`src/rtl/lvds_frame_rx.sv`:
```
// rtl/lvds_frame_rx.sv - LVDS frame parser with hit FIFO and frame/error statistics
module lvds_frame_rx #(
    parameter int FIFO_DEPTH = 8,
    parameter int ERR_W      = 8
) (
    input  logic             clk3,
    input  logic             sys_reset,
    input  logic [23:0]      LVDS,
    output logic [11:0]      hit_addr,
    output logic [7:0]       hit_ts,
    output logic             hit_valid,
    input  logic             hit_ready,
    output logic             frame_done,
    output logic             frame_ok,
    output logic [15:0]      frame_num,
    output logic [15:0]      frame_cnt,
    output logic [3:0]       err_flags,
    output logic [ERR_W-1:0] err_cnt
);

    localparam int AW = $clog2(FIFO_DEPTH);
    localparam logic [AW:0] FULL_CNT = (AW + 1)'(FIFO_DEPTH);

    typedef enum logic {IDLE, IN_FRAME} state_t;

    state_t          state;
    logic [23:0]     lvds_q;
    logic [15:0]     fhits;
    logic            frame_bad;
    logic            seen_hdr;
    logic [19:0]     mem [FIFO_DEPTH];
    logic [AW-1:0]   wr_ptr;
    logic [AW-1:0]   rd_ptr;
    logic [AW:0]     count;

    logic            is_hdr, is_data, is_trl;
    logic [15:0]     next_num;
    logic            seq_err, cnt_err, orphan_err, ovf_err, any_err;
    logic            full, pop, push_req, push;
    logic            unused_bits;

    // Word decode and per-cycle error event detection on the registered word
    always_comb begin
        is_hdr     = (lvds_q[23:22] == 2'b10);
        is_data    = (lvds_q[23:22] == 2'b01);
        is_trl     = (lvds_q[23:22] == 2'b11);
        next_num   = frame_num + 16'd1;
        full       = (count == FULL_CNT);
        pop        = hit_valid & hit_ready;
        push_req   = (state == IN_FRAME) && is_data;
        // A full FIFO still accepts a push when the head leaves in the same cycle
        push       = push_req && (!full || pop);
        ovf_err    = push_req && !push;
        // The very first header after reset has no predecessor to compare against
        seq_err    = is_hdr && seen_hdr && (lvds_q[15:0] != next_num);
        cnt_err    = (state == IN_FRAME) && is_trl && (fhits != lvds_q[15:0]);
        orphan_err = ((state == IDLE) && (is_data || is_trl)) ||
                     ((state == IN_FRAME) && is_hdr);
        any_err    = seq_err | cnt_err | orphan_err | ovf_err;
    end

    assign unused_bits = ^lvds_q[21:20];

    // Show-ahead head; forced to zero when nothing is buffered
    assign hit_valid = (count != '0);
    assign hit_addr  = hit_valid ? mem[rd_ptr][11:0]  : 12'd0;
    assign hit_ts    = hit_valid ? mem[rd_ptr][19:12] : 8'd0;

    // Input register: every word is parsed one cycle after capture
    always_ff @(posedge clk3 or negedge sys_reset) begin
        if (!sys_reset) lvds_q <= 24'd0;
        else            lvds_q <= LVDS;
    end

    // FIFO storage; contents need no reset because the head is gated by hit_valid
    always_ff @(posedge clk3) begin
        if (push) mem[wr_ptr] <= lvds_q[19:0];
    end

    // FIFO pointers and occupancy
    always_ff @(posedge clk3 or negedge sys_reset) begin
        if (!sys_reset) begin
            wr_ptr <= '0;
            rd_ptr <= '0;
            count  <= '0;
        end else begin
            if (push) wr_ptr <= wr_ptr + 1'b1;
            if (pop)  rd_ptr <= rd_ptr + 1'b1;
            case ({push, pop})
                2'b10:   count <= count + 1'b1;
                2'b01:   count <= count - 1'b1;
                default: count <= count;
            endcase
        end
    end

    // Frame parser FSM with registered frame status outputs
    always_ff @(posedge clk3 or negedge sys_reset) begin
        if (!sys_reset) begin
            state      <= IDLE;
            fhits      <= 16'd0;
            frame_bad  <= 1'b0;
            seen_hdr   <= 1'b0;
            frame_num  <= 16'd0;
            frame_cnt  <= 16'd0;
            frame_done <= 1'b0;
            frame_ok   <= 1'b0;
        end else begin
            frame_done <= 1'b0;
            case (state)
                IDLE: begin
                    if (is_hdr) begin
                        state     <= IN_FRAME;
                        frame_num <= lvds_q[15:0];
                        seen_hdr  <= 1'b1;
                        fhits     <= 16'd0;
                        frame_bad <= seq_err;
                    end
                end
                IN_FRAME: begin
                    if (is_data) begin
                        if (push) fhits     <= fhits + 16'd1;
                        else      frame_bad <= 1'b1;
                    end else if (is_trl) begin
                        state      <= IDLE;
                        frame_done <= 1'b1;
                        frame_cnt  <= frame_cnt + 16'd1;
                        frame_ok   <= ~(frame_bad | cnt_err);
                    end else if (is_hdr) begin
                        // Missing trailer: close the old frame as bad and open the new one
                        frame_done <= 1'b1;
                        frame_cnt  <= frame_cnt + 16'd1;
                        frame_ok   <= 1'b0;
                        frame_num  <= lvds_q[15:0];
                        fhits      <= 16'd0;
                        frame_bad  <= seq_err;
                    end
                end
                default: state <= IDLE;
            endcase
        end
    end

    // Sticky error flags and saturating event counter (one count per cycle at most)
    always_ff @(posedge clk3 or negedge sys_reset) begin
        if (!sys_reset) begin
            err_flags <= 4'd0;
            err_cnt   <= '0;
        end else begin
            err_flags <= err_flags | {ovf_err, orphan_err, cnt_err, seq_err};
            if (any_err && (err_cnt != {ERR_W{1'b1}})) err_cnt <= err_cnt + 1'b1;
        end
    end

endmodule

```
`config.mk`:
```
export PLATFORM = ihp-sg13g2
export DESIGN_NAME = lvds_frame_rx
export DESIGN_NICKNAME = d
export VERILOG_FILES = /design/src/rtl/lvds_frame_rx.sv
export SDC_FILE = /design/constraint.sdc
export NUM_CORES = 1
export LEC_CHECK = 0
export BUFFER_PORTS_ARGS = -buffer_cell sg13g2_buf_2
export CORE_MARGIN = 17
export CORE_UTILIZATION = 40
export CTS_CLUSTER_DIAMETER = 60
export DETAILED_ROUTE_END_ITERATION = 10
export HOLD_SLACK_MARGIN = 0.08
export SETUP_SLACK_MARGIN = 0.05
export SYNTH_ARGS = -nofsm -noshare
export SYNTH_HDL_FRONTEND = slang
export SYNTH_SLANG_ARGS = --single-unit
```
`constraint.sdc`:
```
create_clock -name clk3 -period 1.6 [get_ports clk3]
set_clock_uncertainty 0.15 [all_clocks]
set_input_delay 0.08 -clock clk3 [delete_from_list [all_inputs] [get_ports clk3]]
set_output_delay 0.08 -clock clk3 [all_outputs]
set_load 0.01 [all_outputs]
```
==> results of run 1 <==
[logic make-up after synthesis]
logic type	Yosys count	share of synthesized area, %
AOI/OAI and AO/OA	96	4.17
other	1	0.0323
DFF	257	56.1
xor gates and xnor gates	55	3.56
muxes	218	21.2
buffers and inverters	121	5.27
and+or+nand+nor	236	9.69
[repair_timing]
item / 4_1_cts / 5_1_grt
setup buffers: 20 / 38
hold endpoints to repair: 47 / 2
pin swaps: 17 / 32
hold buffers: 37 / 2
gates resized for setup: 46 / 106
endpoints found under the setup margin: 127 / 177
[cells in the final DEF (no fill, tap or decap), drive strengths merged]
| cell | Yosys | layout |
|---|---|---|
| nand3 | 27 | 27 |
| inv | 27 | 34 |
| nand4 | 18 | 18 |
| nand3b | 6 | 6 |
| or3 | 2 | 2 |
| nand2b | 31 | 31 |
| nor3 | 10 | 10 |
| dfrbpq | 257 | 257 |
| mux2 | 178 | 178 |
| buf | 94 | 405 |
| mux4 | 40 | 40 |
| or2 | 4 | 4 |
| xor2 | 13 | 13 |
| nor2 | 24 | 24 |
| a21oi | 39 | 39 |
| xnor2 | 42 | 42 |
| or4 | 4 | 4 |
| dlygate4sd3 | 0 | 39 |
| and3 | 5 | 5 |
| a22oi | 10 | 10 |
| tiehi | 1 | 160 |
| a21o | 4 | 4 |
| o21ai | 37 | 37 |
| nor4 | 12 | 12 |
| nor2b | 8 | 8 |
| and2 | 10 | 10 |
| nand2 | 69 | 69 |
| and4 | 6 | 6 |
| a221oi | 6 | 6 |
[cells in the mapped netlist, drive strengths merged]
cell / instances
a21o: 4
a21oi: 39
a221oi: 6
a22oi: 10
and2: 10
and3: 5
and4: 6
buf: 94
dfrbpq: 257
inv: 27
mux2: 178
mux4: 40
nand2: 69
nand2b: 31
nand3: 27
nand3b: 6
nand4: 18
nor2: 24
nor2b: 8
nor3: 10
nor4: 12
o21ai: 37
or2: 4
or3: 2
or4: 4
tiehi: 1
xnor2: 42
xor2: 13
[final cells by class]
type | count | share of cell area (%)
flip-flops and latches | 257 | 42.5
clock buffers | 50 | 6.91
tie cells | 160 | 3.91
inverters | 27 | 0.508
multi-input cells | 605 | 29.9
repair buffers | 394 | 16.1
clock inverters | 7 | 0.159
[sequential cells by signal, summed over array words and instances (netlist names), 3 cells and up]
signal and flops:
wr_ptr 3, mem 160, lvds_q 22, count 4
err_cnt 8, frame_num 16, rd_ptr 3, fhits 16
err_flags 4, frame_cnt 16
[through the flow]
stage | utilization [%] | setup TNS [ns]
detailed placement | 45.9 | -1.61
CTS | 51.4 | -0.555
floorplan | - | -0.285
global route | 53.6 | -3.27
global placement | 45.9 | -1.10
finish | 53.6 | -0.666
[final timing paths]
path,from,endpoint,slack [ns],depth (start not counted)
setup / recovery,frame_num[5],err_cnt[4],-0.09,8
max in group asynchronous,sys_reset,lvds_q[18],0.53,4
hold / removal,LVDS[10],lvds_q[10],0.11,2
setup reg to reg,frame_num[5],err_cnt[4],-0.09,8
hold reg to reg,frame_cnt[15],frame_cnt[15],0.13,1
min in group asynchronous,sys_reset,frame_num[8],0.30,3
[per-layer routing]
layer / global-route usage [%] / wire, um / vias to the layer above
Metal4: 0.187 / 957 / 0
Metal1: - / - / 4583
Metal2: 18.8 / 23700 / 3876
Metal3: 11.3 / 17400 / 126
Metal5: 0 / 0 / -
[power by group through the flow]
stage | sequential, W | combinational, W | clock [W]
floorplan | 0.0120 | 0.00366 | 0
global placement | 0.0122 | 0.00497 | 0
detailed placement | 0.0122 | 0.00503 | 0
CTS | 0.0121 | 0.00529 | 0.00614
global route | 0.0123 | 0.00603 | 0.00638
finish | 0.0121 | 0.00556 | 0.00607
==> results.md, run 1 <==
* Final Hold Fails at 0
* Initial drt markers at ~340
* Mapped Cells at between 900 and 1000
* Die Y at roughly 270 um
* GRT Overall Usage at 7.39%
* FMAX at a little under 600 MHz
* Int Pwr at about 0.019 W
* CTS clk-pin slew, worst paths at about 0.03 ns
* Final nets at between 1500 and 2000
* Placer congestion estimate at 0.519
* Reg area at between 0.01 and 0.015 mm^2
* Register area share after synthesis at between 50 and 60%
* Initial Util at 40.5%
* Syn. warnings at 1
* Required time worst endpoint at approximately 1.6 ns
* DRT antenna net count at 0
* Status: finished, violations left
* Combinational power share at between 20% and 30%
* Post-DR vias/cell at 5.72
* Maxcap violations at 0
* Post-route insts no fill at 1500
* FP Rows at between 60 and 70
* Reg power frac at 51.1%
* Largest net degree at the start of global routing at 9
* WP data arrival at between 1.5 and 2 ns
* Crit Path Category: reg -> reg
* Final WL at ~42 mm
* Leak at roughly 1900 nW
* Synth area leader: dfrbpq_1
* Die W at around 270 um
* H-tree depth at 3
* Drt pass-1 iters at 4
* # fillers at between 2000 and 3000
* CP Capture Type: register
* Num CTS Buffers at 43
* Post-layout instance area at between 0.02 and 0.03 mm^2
* Net Switching at approximately 0.0048 W
* Slowest cell on crit path: and3_2
* Tap cell count at 0
* Dpl cells at around 1300
* Hold WS at between 0.1 and 0.15 ns
* Pre-CTS setup slack at -0.154 ns
* Clock Root Buffer: buf_8
* Setup WS post-layout at -0.0887 ns
* Setup-failing EPs final at 10
* Sink Count at ~260
* Hold Crit Class: in -> reg
* Peak supply drop at ~0.0084 V
* Worst path bufs/invs at 1
* Total congestion overflow at 0
* Number of max-fanout violations in the final report at 0
* Avg Cell Area, Syn at ~23 um^2
* Ports at between 90 and 100
* Port bufs at about 90
* PwrDens at approximately 800 mW/mm^2
* Drt drc at 0
* Post-synthesis cell type count at 35
* Peak fanout along the critical path at 5
* Failing checks: setup timing
* Total power at between 0.02 and 0.025 W
* Full die area at 0.0734 mm^2
* Most numerous cell on the critical path: a22oi_1
* Skew-Pair Late Insertion Delay at about 0.30 ns
* Crit-path cells: nand2_1 -> buf_1 -> nor4_2 -> mux2_1 -> a22oi_1 -> and3_2 -> a22oi_1 -> a22oi_1
* Max transition margin at between 80 and 90%
* Initial antenna violation count at 0
* Largest cells by area after synthesis: dfrbpq_1 (56%), mux2_1 (14%), mux4_1 (6.8%)
* Top delay family on crit path: simple AND/OR/NAND/NOR gates
* Layout cell share with drive strength beyond 1 at about a fifth
* Detail Placement HPWL at roughly 31 mm
* CTS tree: done
* Syn Std Cell Area at about 0.022 mm^2
* Tcrit/Tclk final at 106%
* First-pass GRT wire length at approximately 64 mm
* Vias in the first global route at approximately 9000
* CP Launch Type: register
* Multi-input gate area at 0.00887 mm^2
* Delay of the slowest cell on the worst path at approximately 0.22 ns
* Wire length per cell at 28.0 um
* CTS max path bufs at 3
* Via Count at approximately 8600
* Top-area cell type share of the netlist area at a little under three fifths
* Part of the power in the clock network at approximately 26%
* Placeable Area at 0.0553 mm^2
* #FFs+latches synth at between 200 and 300
* RSZ-0062 raised after global routing: yes
* Layout area overhead at 32.2%
* Tightest Pin Transition at about 0.29 ns
* Slew Viols, Final at 0
* Tmin final at between 1.5 and 2 ns
* Post-DP Area at 0.0254 mm^2
* Sw Ratio at roughly a fifth
* # diodes at 0
(Power assumes the default switching activity.)
==> run 2: changes to the inputs <==
- ABC_AREA: default -> 1
==> run 2 against run 1 <==
- the run still ends with setup timing unresolved
- first-iteration DRC count grew 56%
- fmax shrank 19%
- non-clock buffer count grew 28
- highest routed layer unchanged
- largest cell class unchanged
==> results.md, run 2 <==
* Status: finished, violations left (unchanged)
* Failing checks: setup timing (unchanged)
* DRT antenna net count at 0 (unchanged)
* First-pass GRT wire length at 71.1 mm (was 63.9 mm)
* Slowest cell on crit path: dfrbpq_2 (was and3_2)
* Full die area at 0.0714 mm^2 (was 0.0734 mm^2)
* Final Hold Fails at 0 (unchanged)
* Leak at 1730 nW (was 1860 nW)
* Post-synthesis cell type count at 29 (was 35)
* Drt pass-1 iters at 4 (unchanged)
* Largest family of logic cells by synthesized area: simple AND/OR/NAND/NOR gates (was multiplexers)
* Maxcap violations at 0 (unchanged)
* Drt drc at 0 (unchanged)
* RR Endpoint: err_cnt[0] (was err_cnt[4])
* Hold Crit Class: in -> reg (unchanged)
* Via Count at 10300 (was 8585)
* Final WL at 45.7 mm (was 42.1 mm)
* Layout cell share with drive strength beyond 1 at 19.1% (was 20.3%)
* CP Capture Type: register (unchanged)
* Peak supply drop at 0.0104 V (was 0.00837 V)
* Final nets at 1890 (was 1515)
* Worst path bufs/invs at 2 (was 1)
* Mux cell area share after synthesis at 0% (was 21.2%)
* Initial antenna violation count at 0 (unchanged)
* Crit-path cells: nand2_2 -> nor3_2 -> nand3_1 -> nor3_2 -> nand3_1 -> buf_1 -> nor2_2 -> nand3_1 -> nand2_2 -> nand2_2 -> nand2_2 -> nand2_2 -> nor2_2 -> nand3_1 -> nand2_2 -> nand2_2 -> buf_2 -> nand3_1 -> nand2_2 (was nand2_1 -> buf_1 -> nor4_2 -> mux2_1 -> a22oi_1 -> and3_2 -> a22oi_1 -> a22oi_1)
* Setup WS post-layout at -0.486 ns (was -0.0887 ns)
* Most frequent cells after synthesis: nand2_1 (273), dfrbpq_1 (257), o21ai_1 (182) (was dfrbpq_1 (257), mux2_1 (178), nand2_1 (68))
* Post-DR vias/cell at 5.51 (was 5.72)
* Peak fanout along the critical path at 4 (was 5)
* Initial drt markers at 532 (was 341)
* Layout area overhead at 35.4% (was 32.2%)
* Die W at 267 um (was 271 um)
* Most frequent cells in the layout: dfrbpq_1 (245), nand2_1 (240), o21ai_1 (182), buf_1 (181), tiehi (160) (was dfrbpq_1 (246), mux2_1 (178), buf_1 (163), tiehi (160), buf_2 (132))
* Simple-gate share of the synthesized area at 22.7% (was 9.69%)
* Utilization after layout at 54.9% (was 53.6%)
* Initial Util at 40.5% (about the same)
* Placer congestion estimate at 0.507 (was 0.519)
* RSZ-0062 raised after global routing: yes (unchanged)
* H-tree depth at 3 (unchanged)
* # diodes at 0 (unchanged)
* Largest cells by area after synthesis: dfrbpq_1 (58%), nand2_1 (9.1%), o21ai_1 (7.6%) (was dfrbpq_1 (56%), mux2_1 (14%), mux4_1 (6.8%))
* WP data arrival at 2.12 ns (was 1.70 ns)
* Sink Count at 257 (unchanged)
* Syn Std Cell Area at 0.0218 mm^2 (was 0.0224 mm^2)
* PwrDens at 829 mW/mm^2 (was 801 mW/mm^2)
* Number of max-fanout violations in the final report at 0 (unchanged)
* Syn. warnings at 1 (unchanged)
* #FFs+latches synth at 257 (unchanged)
* Die Y at 267 um (was 271 um)
* R2r startpoint: frame_num[0] (was frame_num[5])
* R2R depth at 19 (was 8)
* Num CTS Buffers at 44 (was 43)
* Hold Path Sink: lvds_q[17] (was lvds_q[10])
* Synth area leader: dfrbpq_1 (unchanged)
* CTS clk-pin slew, worst paths at 0.02 ns (was 0.03 ns)
* Max transition margin at 89.0% (was 88.6%)
* Top delay family on crit path: simple AND/OR/NAND/NOR gates (unchanged)
* Setup-failing EPs final at 19 (was 10)
* Vias in the first global route at 10700 (was 9002)
* Ports at 94 (unchanged)
* Total congestion overflow at 0 (unchanged)
* Tcrit/Tclk final at 130% (was 106%)
* Hold depth at 2 (unchanged)
* Top_reg_cell synth: dfrbpq_1 (unchanged)
* Total power at 0.0244 W (was 0.0238 W)
* FMAX at 479 MHz (was 592 MHz)
* Placeable Area at 0.0537 mm^2 (was 0.0553 mm^2)
* Top reg by flops: mem (unchanged)
* Port bufs at 91 (unchanged)
* Tap cell count at 0 (unchanged)
* Multi-input gate area at 0.00838 mm^2 (was 0.00887 mm^2)
* Most repeated cell in the gate-level netlist after synthesis: nand2_1 (was dfrbpq_1)
* Top flop regs: mem x160, lvds_q x22 (unchanged)
* Reg area at 0.0126 mm^2 (about the same)
* Commonest non-fill, non-tap cell in the layout: dfrbpq_1 (unchanged)
* Slew Viols, Final at 0 (unchanged)
* Most numerous cell on the critical path: nand2_2 (was a22oi_1)
* Wire length per cell at 24.3 um (was 28.0 um)
* Clock Root Buffer: buf_8 (unchanged)
* # fillers at 2933 (was 2838)
* Skew-Pair Late Insertion Delay at 0.31 ns (was 0.30 ns)
* Tmin final at 2.09 ns (was 1.69 ns)
* Critical path origin: frame_num[0] (was frame_num[5])
* Largest register FFs at 160 (unchanged)
* XOR/XNOR share of the synthesized area at 3.47% (was 3.56%)
* Mapped Cells at 1313 (was 984)
* Largest net degree at the start of global routing at 9 (unchanged)
* CTS max path bufs at 3 (unchanged)
* Reg2Reg Setup Slack at -0.49 ns (was -0.09 ns)
* Delay of the slowest cell on the worst path at 0.19 ns (was 0.22 ns)
* Avg Cell Area, Syn at 16.6 um^2 (was 22.8 um^2)
* GRT Overall Usage at 8.26% (was 7.39%)
* Register area share after synthesis at 57.9% (was 56.1%)
* Startpoint of the worst hold path: LVDS[17] (was LVDS[10])
* FP Rows at 61 (was 62)
* CTS tree: done (unchanged)
* Detail Placement HPWL at 33.6 mm (was 31.3 mm)
* Tightest Pin Transition at 0.277 ns (was 0.285 ns)
* Crit Path Category: reg -> reg (unchanged)
* Required time worst endpoint at 1.64 ns (was 1.62 ns)
* Top-area cell type share of the netlist area at 57.9% (was 56.1%)
* CP Launch Type: register (unchanged)
* Complex-gate fraction of the synthesized area at 11.3% (was 4.17%)
-- run 2: logic make-up (layout without fill, tap and decap cells) --
logic type | count (synthesis) | after routing
and+or+nand+nor | 592 | 592
AOI/OAI and AO/OA | 261 | 261
DFF | 257 | 257
other | 1 | 160
buffers and inverters | 150 | 555
xor gates and xnor gates | 52 | 52
-- run 2: layout make-up --
cell class,instances,area share [%]
clock buffers,51,7.12
clock inverters,9,0.197
inverters,73,1.49
multi-input cells,905,28.5
flip-flops and latches,257,42.8
tie cells,160,3.94
repair buffers,422,15.9
-- run 2: power breakdown --
group / internal, W / total, W / switching, W
clock network: 0.00419 / 0.00619 / 0.00201
registers: 0.0114 / 0.0122 / 0.000747
logic: 0.00304 / 0.00606 / 0.00302
total: 0.0186 / 0.0244 / 0.00578
-- run 2: worst max path at each step --
stage,endpoint,slack (ns),cells after the start
after CTS,err_cnt[5],-0.43,16
after global routing,err_cnt[6],-0.68,19
after detailed placement,err_cnt[1],-0.49,16
after floorplan,err_cnt[1],-0.32,18
after global placement,err_cnt[2],-0.37,16
final,err_cnt[0],-0.49,19
-- run 2: per-layer routing --
layer   track usage, %  wire length, um
Metal4           0.301             1040
Metal2            19.8            24300
Metal3            13.6            20300
Metal5               0                0
-- run 2: what timing repair did --
item | CTS | global route
endpoints found under the setup margin | 86 | 190
gates cloned | 0 | 0
endpoints found under the hold margin | 44 | 1
setup buffers | 62 | 30
pin swaps | 25 | 60
resized for setup | 55 | 142
hold buffers | 43 | 1
-- run 2: stage by stage --
step                      area [um^2]  setup TNS [ns]  hold WS (ns)  setup WS [ns]  cells
after floorplan                 23000           -3.03       -0.0379         -0.321   1472
after global placement          25100           -3.96        0.0213         -0.370   1717
after detailed placement        25100           -5.28        0.0214         -0.491   1717
after CTS                       28600           -4.97        0.0828         -0.430   1881
after global routing            29400           -9.14        0.0863         -0.680   1877
final                           29400           -5.80         0.108         -0.486   1877
